<file path="config.mk">
export PLATFORM = asap7
export DESIGN_NAME = econet_rx
export DESIGN_NICKNAME = d
export VERILOG_FILES = /design/src/rtl/econet_rx.sv
export SDC_FILE = /design/constraint.sdc
export NUM_CORES = 1
export LEC_CHECK = 0
export BUFFER_PORTS_ARGS = -buffer_cell BUFx3_ASAP7_75t_R
export CAP_MARGIN = 0
export CORE_ASPECT_RATIO = 0.75
export CORE_MARGIN = 1
export CORE_UTILIZATION = 61
export CORNER = WC
export DETAILED_ROUTE_END_ITERATION = 8
export PLACE_DENSITY = 0.93
export SLEW_MARGIN = 20
export SYNTH_ARGS = -nofsm -noshare
export SYNTH_HDL_FRONTEND = slang
export SYNTH_SLANG_ARGS = --single-unit
</file>
<file path="constraint.sdc">
# times in ps, capacitances in fF
create_clock -name mclk -period 550 [get_ports mclk]
set_clock_uncertainty 5 [all_clocks]
set_input_delay 27.5 -clock mclk [delete_from_list [all_inputs] [get_ports mclk]]
set_output_delay 27.5 -clock mclk [all_outputs]
set_load 10 [all_outputs]
</file>
<file path="src/rtl/econet_rx.sv">
// econet_rx: HDLC-style Econet line receiver; line clock oversampled on mclk.
// Optional CRC-16/CCITT frame check enabled by defining ECONET_RX_CRC_EN.
//
//   state | meaning
//   HUNT  | no frame open, waiting for a flag
//   FLAG  | flag(s) seen, waiting for the first committed data bit
//   DATA  | inside a frame, assembling bytes
module econet_rx #(
  parameter int NO_CLOCK_CYCLES = 256,
  parameter int SYNC_STAGES     = 2
) (
  input  logic       mclk,
  input  logic       reset,
  input  logic       rx_clk,
  input  logic       rx_data,
  output logic [7:0] rx_byte,
  output logic       byte_strobe,
  output logic       frame_complete,
  output logic       abort,
  output logic       idle,
  output logic       valid,
  output logic       no_clock
`ifdef ECONET_RX_CRC_EN
  ,
  output logic       crc_ok
`endif
);

  localparam int NCW = (NO_CLOCK_CYCLES < 2) ? 1 : $clog2(NO_CLOCK_CYCLES + 1);
  localparam logic [1:0] ST_HUNT = 2'd0;
  localparam logic [1:0] ST_FLAG = 2'd1;
  localparam logic [1:0] ST_DATA = 2'd2;

  logic [SYNC_STAGES-1:0] clk_sh, dat_sh;
  logic           clk_d, bit_stb, rise, nc_hit;
  logic [NCW-1:0] nc_cnt;
  logic [1:0]     st, st_n;
  logic [7:0]     win, win_n, sr, sr_n;
  logic [3:0]     win_cnt, wcnt_n, ones, ones_n;
  logic [2:0]     bit_cnt, bc_n, c1, c1_n;
  logic           got_byte, gb_n, drain, drain_n, idle_n;
  logic           commit, cbit, flag_hit, in_data, stuffed;
  logic           byte_done, fc_n, ab_n;
`ifdef ECONET_RX_CRC_EN
  logic [15:0]    crc, crc_n;

  function automatic logic [15:0] crc_step(input logic [15:0] c, input logic b);
    logic fb;
    fb = c[0] ^ b;
    crc_step = {1'b0, c[15:1]} ^ (fb ? 16'h8408 : 16'h0000);
  endfunction
`endif

  assign rise   = clk_sh[SYNC_STAGES-1] & ~clk_d;
  assign nc_hit = !rise && !no_clock && (nc_cnt == NCW'(NO_CLOCK_CYCLES - 1));
  assign valid  = (st == ST_DATA);

  always_comb begin
    st_n      = st;
    win_n     = win;
    wcnt_n    = win_cnt;
    ones_n    = ones;
    idle_n    = idle;
    drain_n   = drain;
    sr_n      = sr;
    bc_n      = bit_cnt;
    gb_n      = got_byte;
    c1_n      = c1;
`ifdef ECONET_RX_CRC_EN
    crc_n     = crc;
`endif
    byte_done = 1'b0;
    fc_n      = 1'b0;
    ab_n      = 1'b0;
    commit    = 1'b0;
    cbit      = win[0];
    flag_hit  = 1'b0;
    in_data   = 1'b0;
    stuffed   = 1'b0;
    if (bit_stb) begin
      // the oldest bit leaves the window and is committed before the new bit is judged
      commit   = (win_cnt == 4'd8);
      win_n    = {dat_sh[SYNC_STAGES-1], win[7:1]};
      wcnt_n   = (win_cnt == 4'd8) ? 4'd8 : win_cnt + 4'd1;
      flag_hit = (wcnt_n == 4'd8) && (win_n == 8'h7E);
      ones_n   = dat_sh[SYNC_STAGES-1] ? ((ones == 4'd15) ? 4'd15 : ones + 4'd1) : 4'd0;
      idle_n   = (ones_n == 4'd15);
      in_data  = commit && (st == ST_DATA || st == ST_FLAG);
      if (commit && st == ST_FLAG) begin
        st_n    = ST_DATA;
        bc_n    = 3'd0;
        gb_n    = 1'b0;
        c1_n    = 3'd0;
        drain_n = 1'b0;
`ifdef ECONET_RX_CRC_EN
        crc_n   = 16'hFFFF;
`endif
      end
      // after an abort, bits that were already in flight still finish their byte
      if (in_data || (commit && drain)) begin
        stuffed = in_data && !cbit && (c1_n == 3'd5);
        if (in_data)
          c1_n = cbit ? ((c1_n == 3'd7) ? 3'd7 : c1_n + 3'd1) : 3'd0;
        if (!stuffed) begin
          sr_n = {cbit, sr[7:1]};
          bc_n = bc_n + 3'd1;
`ifdef ECONET_RX_CRC_EN
          if (in_data)
            crc_n = crc_step(crc_n, cbit);
`endif
          if (bc_n == 3'd0) begin
            byte_done = 1'b1;
            gb_n      = 1'b1;
            drain_n   = 1'b0;
          end
        end
      end
      if (flag_hit) begin
        wcnt_n  = 4'd0;
        if (st_n == ST_DATA)
          fc_n = gb_n && (bc_n == 3'd0);
        st_n    = ST_FLAG;
        drain_n = 1'b0;
      end else if (ones_n == 4'd7) begin
        if (st_n == ST_DATA) begin
          ab_n    = 1'b1;
          drain_n = (bc_n != 3'd0);
        end
        st_n = ST_HUNT;
      end
    end
    if (no_clock || nc_hit) begin
      st_n    = ST_HUNT;
      fc_n    = 1'b0;
      ab_n    = 1'b0;
      drain_n = 1'b0;
      wcnt_n  = 4'd0;
    end
  end

  always_ff @(posedge mclk or negedge reset) begin
    if (!reset) begin
      clk_sh         <= '0;
      dat_sh         <= '0;
      clk_d          <= 1'b0;
      bit_stb        <= 1'b0;
      nc_cnt         <= '0;
      no_clock       <= 1'b0;
      st             <= ST_HUNT;
      win            <= 8'h00;
      win_cnt        <= 4'd0;
      ones           <= 4'd0;
      idle           <= 1'b0;
      drain          <= 1'b0;
      sr             <= 8'h00;
      bit_cnt        <= 3'd0;
      got_byte       <= 1'b0;
      c1             <= 3'd0;
      rx_byte        <= 8'h00;
      byte_strobe    <= 1'b0;
      frame_complete <= 1'b0;
      abort          <= 1'b0;
`ifdef ECONET_RX_CRC_EN
      crc            <= 16'hFFFF;
      crc_ok         <= 1'b0;
`endif
    end else begin
      clk_sh  <= {clk_sh[SYNC_STAGES-2:0], rx_clk};
      dat_sh  <= {dat_sh[SYNC_STAGES-2:0], rx_data};
      clk_d   <= clk_sh[SYNC_STAGES-1];
      bit_stb <= rise;
      if (rise) begin
        nc_cnt   <= '0;
        no_clock <= 1'b0;
      end else if (!no_clock) begin
        nc_cnt <= nc_cnt + NCW'(1);
        if (nc_hit)
          no_clock <= 1'b1;
      end
      st             <= st_n;
      win            <= win_n;
      win_cnt        <= wcnt_n;
      ones           <= ones_n;
      idle           <= idle_n;
      drain          <= drain_n;
      sr             <= sr_n;
      bit_cnt        <= bc_n;
      got_byte       <= gb_n;
      c1             <= c1_n;
      byte_strobe    <= byte_done;
      frame_complete <= fc_n;
      abort          <= ab_n;
      if (byte_done)
        rx_byte <= sr_n;
`ifdef ECONET_RX_CRC_EN
      crc <= crc_n;
      if (fc_n)
        crc_ok <= (crc_n == 16'hF0B8);
`endif
    end
  end

endmodule

</file>
# After elaboration in Yosys (flattened, before gate mapping)

Index checks and enable logic that the tools add are counted.

Register bits: 62
Bits of input ports: 4
Word-level logic and storage cells: 117

$add $sub $neg: 5
Equal/unequal tests: 13
Mux-type cells: 58
Bitwise operators: 2
Reduce and logical (&&, ||, !) cells: 19

Operator list:

| operator                                                              | number |
|---|---|
| 3-bit 2-to-1 mux                                                      | 11 |
| 1-bit 2-to-1 mux                                                      | 30 |
| 4-bit 2-to-1 mux                                                      | 6 |
| 8-bit 2-to-1 mux                                                      | 3 |
| 9-bit 2-to-1 mux                                                      | 2 |
| 4-bit equality test, second input constant                            | 4 |
| 2-bit 2-to-1 mux                                                      | 6 |
| 9-bit by 1-bit adder with 9-bit output, second input constant         | 1 |
| 9-bit by 8-bit equality test with 1-bit output, second input constant | 1 |
| 1-bit logical AND                                                     | 9 |
| 4-bit by 1-bit adder with 4-bit output, second input constant         | 2 |
| 8-bit by 7-bit equality test with 1-bit output, second input constant | 1 |
| 3-bit by 1-bit adder with 3-bit output, second input constant         | 2 |
| 3-bit equality test, second input constant                            | 2 |
| 3-bit logical NOT                                                     | 2 |
| 2-bit equality test, second input constant                            | 2 |
| 4-bit by 3-bit equality test with 1-bit output, second input constant | 1 |
| 1-bit logical NOT                                                     | 3 |
| 1-bit logical OR                                                      | 3 |
| 3-bit nonzero test                                                    | 1 |
| 2-bit by 1-bit equality test with 1-bit output, second input constant | 1 |
| 2-bit by 1-bit != test with 1-bit output, second input constant       | 1 |
| 2-bit nonzero test                                                    | 1 |
| 1-bit AND                                                             | 1 |
| 1-bit NOT                                                             | 1 |

# Logic depth before layout (Yosys ltp)

Gate-level depths: netlist of the first run.

Word-level depth: 15
Mapped depth: 8

# Worst setup path after synthesis of the first run

OpenSTA, ideal clock, no wires.

Path type: reg2reg
Start: reg no_clock
End: reg nc_cnt[8]
Setup time: 33.8 ps
Arrival time: 428.4 ps
Data required time: 511.2 ps
Slack: 82.7 ps
Cell stages (with the launch flop): 7
Path through: DFFASRHQNx1 INVx4 OR3x2 OR5x2 OR3x1 XNOR2x1 AND2x4

Longest elaborated chain between the ends: 1

RTL lines:

| element                                                   | RTL line | source |
|---|---|---|
| start: declaration                                        | 22       | `output logic no_clock` |
| start signal: assignment                                  | 148      | `no_clock <= 1'b0;` |
| start signal: assignment                                  | 174      | `no_clock <= 1'b0;` |
| start signal: assignment                                  | 178      | `no_clock <= 1'b1;` |
| 2-bit by 1-bit != test with 1-bit output (no source line) | -        |  |
| end signal: assignment                                    | 176      | `nc_cnt <= nc_cnt + NCW'(1);` |
| end: declaration                                          | 36       | `logic [NCW-1:0] nc_cnt;` |

Every way passes these cells.
A chain may end at the register's enable or synchronous reset.

# Worst setup path after layout of the first run

Start: reg c1[2]
End: reg rx_byte[0]

Longest elaborated chain between the ends: 7

RTL lines:

| element                                                     | RTL line | source |
|---|---|---|
| start: declaration                                          | 40       | `logic [2:0] bit_cnt, bc_n, c1, c1_n;` |
| start signal: assignment                                    | 189      | `c1 <= c1_n;` |
| 3-bit 2-to-1 mux *                                          | 89       | `if (commit && st == ST_FLAG) begin` |
| 3-bit 2-to-1 mux *                                          | 80       | `if (bit_stb) begin` |
| 3-bit equality test *                                       | 101      | `stuffed = in_data && !cbit && (c1_n == 3'd5);` |
| 1-bit logical AND *                                         | 101      |  |
| 8-bit 2-to-1 mux / 1-bit 2-to-1 mux (equally long branches) | 104      | `if (!stuffed) begin` |
| 8-bit 2-to-1 mux / 1-bit 2-to-1 mux (equally long branches) | 100      | `if (in_data \|\| (commit && drain)) begin` |
| 8-bit 2-to-1 mux / 1-bit 2-to-1 mux (equally long branches) | 80       |  |
| end signal: assignment                                      | 194      | `rx_byte <= sr_n;` |
| end: declaration                                            | 16       | `output logic [7:0] rx_byte,` |

Every way passes the cells marked *; elsewhere a longest branch is shown, timed or not. The select of a mux whose other input is x is not followed.

==> impl_metrics.yaml, run 1 <==
final_layout:
  seqCellArea_sq_um: 23.50
  nets: 389
  antenna_cells: 0
  instances_no_fill: 444
  drive_gt1_share_pct: 31.79
  syn_to_final_growth_pct: 18.27
  mostFrequentLayoutCells: "DFFASRHQNx1 (62), TIEHIx1 (62), INVx1 (35)"
  multi_input_area_sq_um: 18.40
  n_fill_cell: 327
floorplanning:
  io_pins: 18
  die_x_microns: 11.87
  start_util_pct: 62.15
  core_sq_um: 71.65
  dieArea_sq_um: 111.5
  die_height_microns: 9.399
  rows: 27
clock_network:
  cts.clk_slew.worst_paths_ps: 52
  cts_max_level: 3
  cts_buffers: 9
  cts_tree: "done"
  clk_latency_ps: 94
  clock-sinks: 62
  cts_max_path_buffers: 2
  cts-root-buf: "BUFx2"
power_and_ir_drop:
  p_leak_nw: 576.2
  vdd_drop_max_mv: 1.454
  power.density_nw_per_um2: 4133
global_route:
  grt_pass1_vias: 2743
  grt_pass1_wl_microns: 1219
  grt_overflow_total: 0
  track_usage_pct: 8.517
  grt_max_degree: 48
timing:
  hold_slack_ps: 18.67
  relSlewSlack_pct: 49.03
  final-hold-violation-count: 0
  period_share_pct: 89.54
  fin_tns_setup_ps: 0
  drv_slew: 0
  period_minus_slack_ps: 492.5
  rsz0062_at_grt: "no"
  tightestPinTransition_ps: 163.1
  setup_viol: 0
  fmax_mhz: 2031
placement:
  routabilityCongestion: 0.5864
  port_buffers: 17
  dp_cells: 416
  dp_hpwl_microns: 513.2
setup_path:
  path_max_fanout: 16
  required_ps: 609
  crit_arrival_ps: 552
  startpoint: "c1[2]"
  critPathKind: "reg2reg"
  cp-end-kind: "flip-flop"
  setup.worst_path.start_class: "flip-flop"
  reg2reg_from: "c1[2]"
route:
  drtIter0Drc: 99
  vias: 2909
  drt_first_pass_iters: 4
  antenna_left: 0
  drc: 0
  via_per_inst: 6.552
  wl_per_cell_microns: 1.592
  drt_wl_total_microns: 707
synthesis:
  synth_area_leaders: "DFFASRHQNx1 (53%), OA21x2 (5.0%), AOI21x1 (4.7%)"
  ys_types: 40
  ys_seq_area_share_pct: 52.78
  synth_top_area_share_pct: 52.78
  ys_ff_latch: 62
  yosys_warnings: 1
  syn_area_sq_um: 44.53
  avgSynthCellArea_sq_um: 0.1546
  yosys.area.top_type: "DFFASRHQNx1"
  syn_inst: 288
hold_path:
  hp-class: "in2async"
run_status:
  status: "finished, final reports clean"
run:
  maxCapViolations: 0
==> power by group <==
group / internal, W / leakage, nW / total [W] / switching [W]
Sequential: 0.0000829 / 128 / 0.0000936 / 0.0000106
Clock: 0.0000443 / 32.9 / 0.0000824 / 0.0000381
Combinational: 0.0000208 / 415 / 0.0000416 / 0.0000204
==> cell families after synthesis <==
family	Yosys count	share of synthesized area, %
compound gates	67	16.73
xor+xnor	6	2.227
buf+inv	48	5.796
flops	62	52.78
other cells	1	0.09823
simple gates	104	22.36
==> timing repair <==
| item | 4_1_cts | 5_1_grt |
|---|---|---|
| endpoints found under the hold margin | 49 | 0 |
| hold buffers | 12 | 0 |
| setup buffers | 0 | 0 |
==> routing by layer <==
| metal | track usage, % | up-vias | routed length (microns) |
|---|---|---|---|
| M7 | 0 | - | 0 |
| M6 | 0 | 0 | 0 |
| M5 | 1.905 | 0 | 11 |
| M4 | 3.918 | 20 | 89 |
| M3 | 16.83 | 186 | 346 |
| M2 | 19.24 | 1605 | 260 |
| M1 | - | 1098 | - |
==> state kept, by name, summed over array words and instances, names as in the netlist, 3 cells and up <==
register / flops
win_cnt: 4
c1: 3
ones: 4
sr: 8
nc_cnt: 9
bit_cnt: 3
rx_byte: 8
win: 8
==> critical path: stages, from the launching register on <==
cell         delay (ps)
DFFASRHQNx1         124
OR2x2                47
OR4x1                76
NAND3x1              43
OR5x1                43
BUFx2                70
OA21x2               52
==> stage by stage <==
stage	total power (W)	worst slack [ps]	utilization [%]	instance area [sq um]
finish	0.0002177	57.53	73.50	52.66
global placement	0.0001345	85.41	69.58	49.85
global route	0.0002242	45.96	73.50	52.66
CTS	0.0002177	62.10	73.50	52.66
floorplan	0.0001291	82.72	-	47.20
detailed placement	0.0001358	71.93	69.58	49.85
==> synth_stat cells (all sizes together) <==
master	number
NAND2	22
OR3	11
AND3	12
XOR2	2
AOI21	18
OR2	8
XNOR2	4
OAI22	2
OR5	4
OAI21	8
TIEHI	1
DFFASRHQN	62
NOR2	4
OA21	22
NOR3	1
AND5	2
INV	38
NAND3	1
AOI22	1
AND4	5
BUF	10
AO21	10
OR4	10
AND2	24
AO211	1
OA211	4
AO221	1
==> layout make-up <==
type,instances,share of cell area [%]
flip-flops and latches,62,44.63
multi-input cells,177,34.94
repair buffers,35,5.454
tie cells,62,5.149
inverters,38,3.295
clock buffers,14,3.184
well taps,54,2.990
clock inverters,2,0.3599
==> path summary, 6_finish.rpt <==
path | to | slack [ps] | cells after the start
max in group asynchronous | clk_d | 465 | 5
setup reg to reg | rx_byte[0] | 58 | 6
min in group mclk | clk_sh[0] | 24 | 5
setup / recovery | rx_byte[0] | 58 | 6
hold / removal | rx_byte[2] | 19 | 5
hold reg to reg | dat_sh[1] | 63 | 1
Note: power is estimated with default switching activity, not from simulation.
==> inputs of run 2 (changes only) <==
PLACE_DENSITY = 0.82   (was 0.93)
==> impl_metrics.yaml, run 2 (synthesis results as in run 1) <==
hold_path:
  hp-class: "in2async"
global_route:
  grt_overflow_total: 0
  grt_pass1_vias: 2588
  grt_max_degree: 50
  grt_pass1_wl_microns: 1185
  track_usage_pct: 8.371
setup_path:
  r2r_cells: 6
  required_ps: 610
  crit_chain: "INVx1 > AND5x1 > NOR3x1 > NAND2x1 > AND4x1 > AO221x1"
  reg2reg_from: "st[0]"
  cp-end-kind: "flip-flop"
  critPathKind: "reg2reg"
  crit_buf_inv: 1
  r2r_setup_slack_ps: 59
  r2r-end: "drain"
  setup.worst_path.start_class: "flip-flop"
  slowest_delay_ps: 125
  cp_top_family: "simple AND/OR/NAND/NOR gates"
  crit_arrival_ps: 551
  path_max_fanout: 7
  critPathSlowestCell: "DFFASRHQNx1"
clock_network:
  cts-root-buf: "BUFx2"
  cts_max_level: 3
  clock-sinks: 62
  clk_latency_ps: 95
  cts_tree: "done"
  cts_buffers: 9
  cts_setup_buffers: 0
  cts_max_path_buffers: 2
  cts.clk_slew.worst_paths_ps: 53
  cts_hold_buf: 12
timing:
  setup_viol: 0
  relSlewSlack_pct: 49.29
  period_share_pct: 89.30
  fin_tns_setup_ps: 0
  final-hold-violation-count: 0
  period_minus_slack_ps: 491.2
  worst_slack_ps: 58.85
  tightestPinTransition_ps: 162.3
  rsz0062_at_grt: "no"
  fmax_mhz: 2036
  drv_slew: 0
floorplanning:
  rows: 27
  io_pins: 18
  die_x_microns: 11.87
  die_height_microns: 9.399
  core_sq_um: 71.65
  start_util_pct: 62.15
  dieArea_sq_um: 111.5
final_layout:
  n_fill_cell: 359
  syn_to_final_growth_pct: 17.55
  drive_gt1_share_pct: 31.62
  antenna_cells: 0
  seqCellArea_sq_um: 23.50
  nets: 388
  multi_input_area_sq_um: 18.40
  mostFrequentLayoutCells: "DFFASRHQNx1 (62), TIEHIx1 (62), INVx1 (35)"
  regMostFlops: "nc_cnt"
  largest_reg_flops: 9
run_status:
  status: "finished, final reports clean"
power_and_ir_drop:
  p_leak_nw: 569.0
  power.density_nw_per_um2: 3984
  vdd_drop_max_mv: 1.366
  finalPower_w: 0.0002085
route:
  antenna_left: 0
  wl_m2_microns: 261
  drtIter0Drc: 76
  drt_first_pass_iters: 4
  vias: 2861
  drt_wl_total_microns: 708
  wl_m3_microns: 350
  drc: 0
  wl_per_cell_microns: 1.598
  via_per_inst: 6.458
  m4_length_microns: 83
  highest-signal-layer: "M5"
placement:
  post-place-ws_ps: 70.80
  dp_hpwl_microns: 506.6
  routabilityCongestion: 0.5458
  port_buffers: 17
run:
  maxCapViolations: 0
==> run 2: power breakdown <==
group / internal, W / switching, W / leakage (nW) / total [W]
Clock: 0.0000346 / 0.0000384 / 26.8 / 0.0000730
Sequential: 0.0000829 / 0.0000107 / 128 / 0.0000937
Combinational: 0.0000207 / 0.0000206 / 414 / 0.0000418
==> run 2: layer usage <==
layer,track usage [%],vias to the layer above
M4,3.881,17
M1,-,1096
M3,15.76,185
M5,2.058,0
M2,19.71,1563
M6,0,0
M7,0,-
==> run 2: worst max path at each step <==
stage,start,to,slack (ps),cells past startpoint
after floorplan,no_clock,nc_cnt[8],83,6
after global placement,st[0],drain,80,6
after detailed placement,st[0],drain,71,6
after CTS,st[0],drain,63,6
after global routing,st[0],drain,46,6
final,st[0],drain,59,6
==> run 2: worst register-to-register path: cells and delay by family, from the launching register on <==
family / cells / stage delay [ps]
flops: 1 / 125
simple gates: 4 / 260
buf+inv: 1 / 42
compound gates: 1 / 30
==> run 2: stage by stage <==
step / util [%] / std cells / hold slack, ps / instance area, sq um
floorplan: - / 349 / -5.748 / 47.20
global placement: 69.48 / 415 / 27.20 / 49.78
detailed placement: 69.48 / 415 / 27.28 / 49.78
CTS: 73.06 / 443 / 15.32 / 52.34
global route: 73.06 / 443 / 11.89 / 52.34
finish: 73.06 / 443 / 16.37 / 52.34
==> run 2: cell type report <==
type                       count  share of cell area [%]
clock buffer                  13                   2.563
timing repair buffer          34                   5.348
tie                           62                   5.181
sequential                    62                   44.90
inverter                      38                   3.315
tap                           54                   3.008
clock inverter                 3                  0.5292
multi-input combinational    177                   35.15
==> inputs of run 3 (changes only) <==
CORE_UTILIZATION = 55   (was 61)
PLACE_DENSITY = 0.78   (was 0.82)
clock period = 430 ps   (was 550 ps; I/O delays follow)
==> impl_metrics.yaml, run 3 (synthesis results as in run 1) <==
floorplanning:
  rows: 28
  die_height_microns: 9.792
  io_pins: 18
  dieArea_sq_um: 121.3
  core_sq_um: 77.97
  start_util_pct: 57.10
  die_x_microns: 12.39
timing:
  drv_slew: 0
  period_share_pct: 101.7
  tightestPinTransition_ps: 107.5
  period_minus_slack_ps: 437.1
  rsz0062_at_grt: "yes"
  fin_tns_setup_ps: -36.97
  worst_slack_ps: -7.103
  relSlewSlack_pct: 66.42
  fmax_mhz: 2288
  setup_viol: 9
  final-hold-violation-count: 0
setup_path:
  crit_arrival_ps: 501
  required_ps: 494
  cp-end-kind: "flip-flop"
  reg2reg_from: "st[0]"
  critPathKind: "reg2reg"
  startpoint: "st[0]"
  path_max_fanout: 16
  setup.worst_path.start_class: "flip-flop"
final_layout:
  syn_to_final_growth_pct: 24.10
  mostFrequentLayoutCells: "DFFASRHQNx1 (62), TIEHIx1 (62), BUFx2 (50)"
  nets: 421
  largest_reg_flops: 9
  antenna_cells: 0
  regMostFlops: "nc_cnt"
  drive_gt1_share_pct: 37.91
clock_network:
  cts_max_path_buffers: 2
  clk_latency_ps: 96
  cts.clk_slew.worst_paths_ps: 53
  cts_max_level: 3
  cts_tree: "done"
  cts-root-buf: "BUFx2"
  clock-sinks: 62
  cts_buffers: 9
route:
  drc: 0
  antenna_left: 0
  drt_wl_total_microns: 756
  drtIter0Drc: 96
  vias: 3070
  wl_per_cell_microns: 1.582
  drt_first_pass_iters: 3
  via_per_inst: 6.423
run:
  maxCapViolations: 0
global_route:
  grt_pass1_wl_microns: 1283
  track_usage_pct: 8.137
  grt_max_degree: 43
  grt_pass1_vias: 2776
  grt_overflow_total: 0
run_status:
  status: "complete, but fails checks"
  violations: "negative setup slack"
power_and_ir_drop:
  power.density_nw_per_um2: 4849
  finalPower_w: 0.0002679
  vdd_drop_max_mv: 1.928
  p_leak_nw: 636.6
hold_path:
  hp-class: "in2async"
placement:
  routabilityCongestion: 0.5484
  port_buffers: 17
  dp_hpwl_microns: 526
[run 3: changes by cell type in the layout (fill, tap and decap cells not counted), sizes merged]
cell / change
BUF: +32
INV: +1
[run 3: worst paths after layout]
check,end,slack [ps],cells after the start
setup reg to reg,rx_byte[2],-7,7
hold / removal,dat_sh[1],9,5
max in group asynchronous,idle,360,5
hold reg to reg,clk_d,60,1
setup / recovery,rx_byte[2],-7,7
min in group mclk,dat_sh[0],16,5
[run 3: where the power goes]
| part | internal, W | total [W] | switching, W |
|---|---|---|---|
| clock network | 0.0000358 | 0.0000863 | 0.0000504 |
| registers | 0.000106 | 0.000116 | 0.0000102 |
| logic | 0.0000331 | 0.0000654 | 0.0000318 |
| total | 0.000175 | 0.000268 | 0.0000924 |
[run 3: repair_timing]
action | CTS | global route
setup endpoints to repair | 9 | 12
cloned | 0 | 0
endpoints found under the hold margin | 44 | 0
pin swaps | 6 | 2
hold buffers | 12 | 0
setup buffers | 10 | 0
[run 3: cell type report]
type / instances / area (sq um)
tap: 56 / 1.633
clock inverter: 4 / 0.3499
sequential: 62 / 23.50
tie: 62 / 2.712
timing repair buffer: 67 / 5.570
multi-input combinational: 177 / 18.63
fill: 408 / 22.72
clock buffer: 12 / 1.108
inverter: 38 / 1.750
[run 3: per-layer routing]
metal	GRT usage, %	vias up	routed length (microns)
M7	0	-	0
M6	0	0	0
M5	2.444	0	18
M4	2.371	23	75
M3	15.72	177	376
M2	19.59	1709	284
M1	-	1161	-
[run 3: worst max-delay path, stage by stage, from the launching register on]
cell	delay (ps)
DFFASRHQNx1	118
XNOR2x1	47
NAND2x1	36
NAND3x1	25
OR5x1	77
BUFx6f	44
NAND2x1	23
OA21x2	36
[run 3: metrics by stage]
| stage | cells | util, % | cell area, sq um | hold slack, ps | setup WS, ps |
|---|---|---|---|---|---|
| after floorplan | 349 | - | 47.49 | -11.75 | -28.71 |
| after global placement | 440 | 66.44 | 51.80 | 21.07 | 5.701 |
| after detailed placement | 440 | 66.44 | 51.80 | 21.28 | -1.614 |
| after CTS | 478 | 70.83 | 55.23 | 8.580 | -4.736 |
| after global routing | 478 | 70.87 | 55.26 | 3.493 | -13.63 |
| final | 478 | 70.87 | 55.26 | 9.392 | -7.103 |
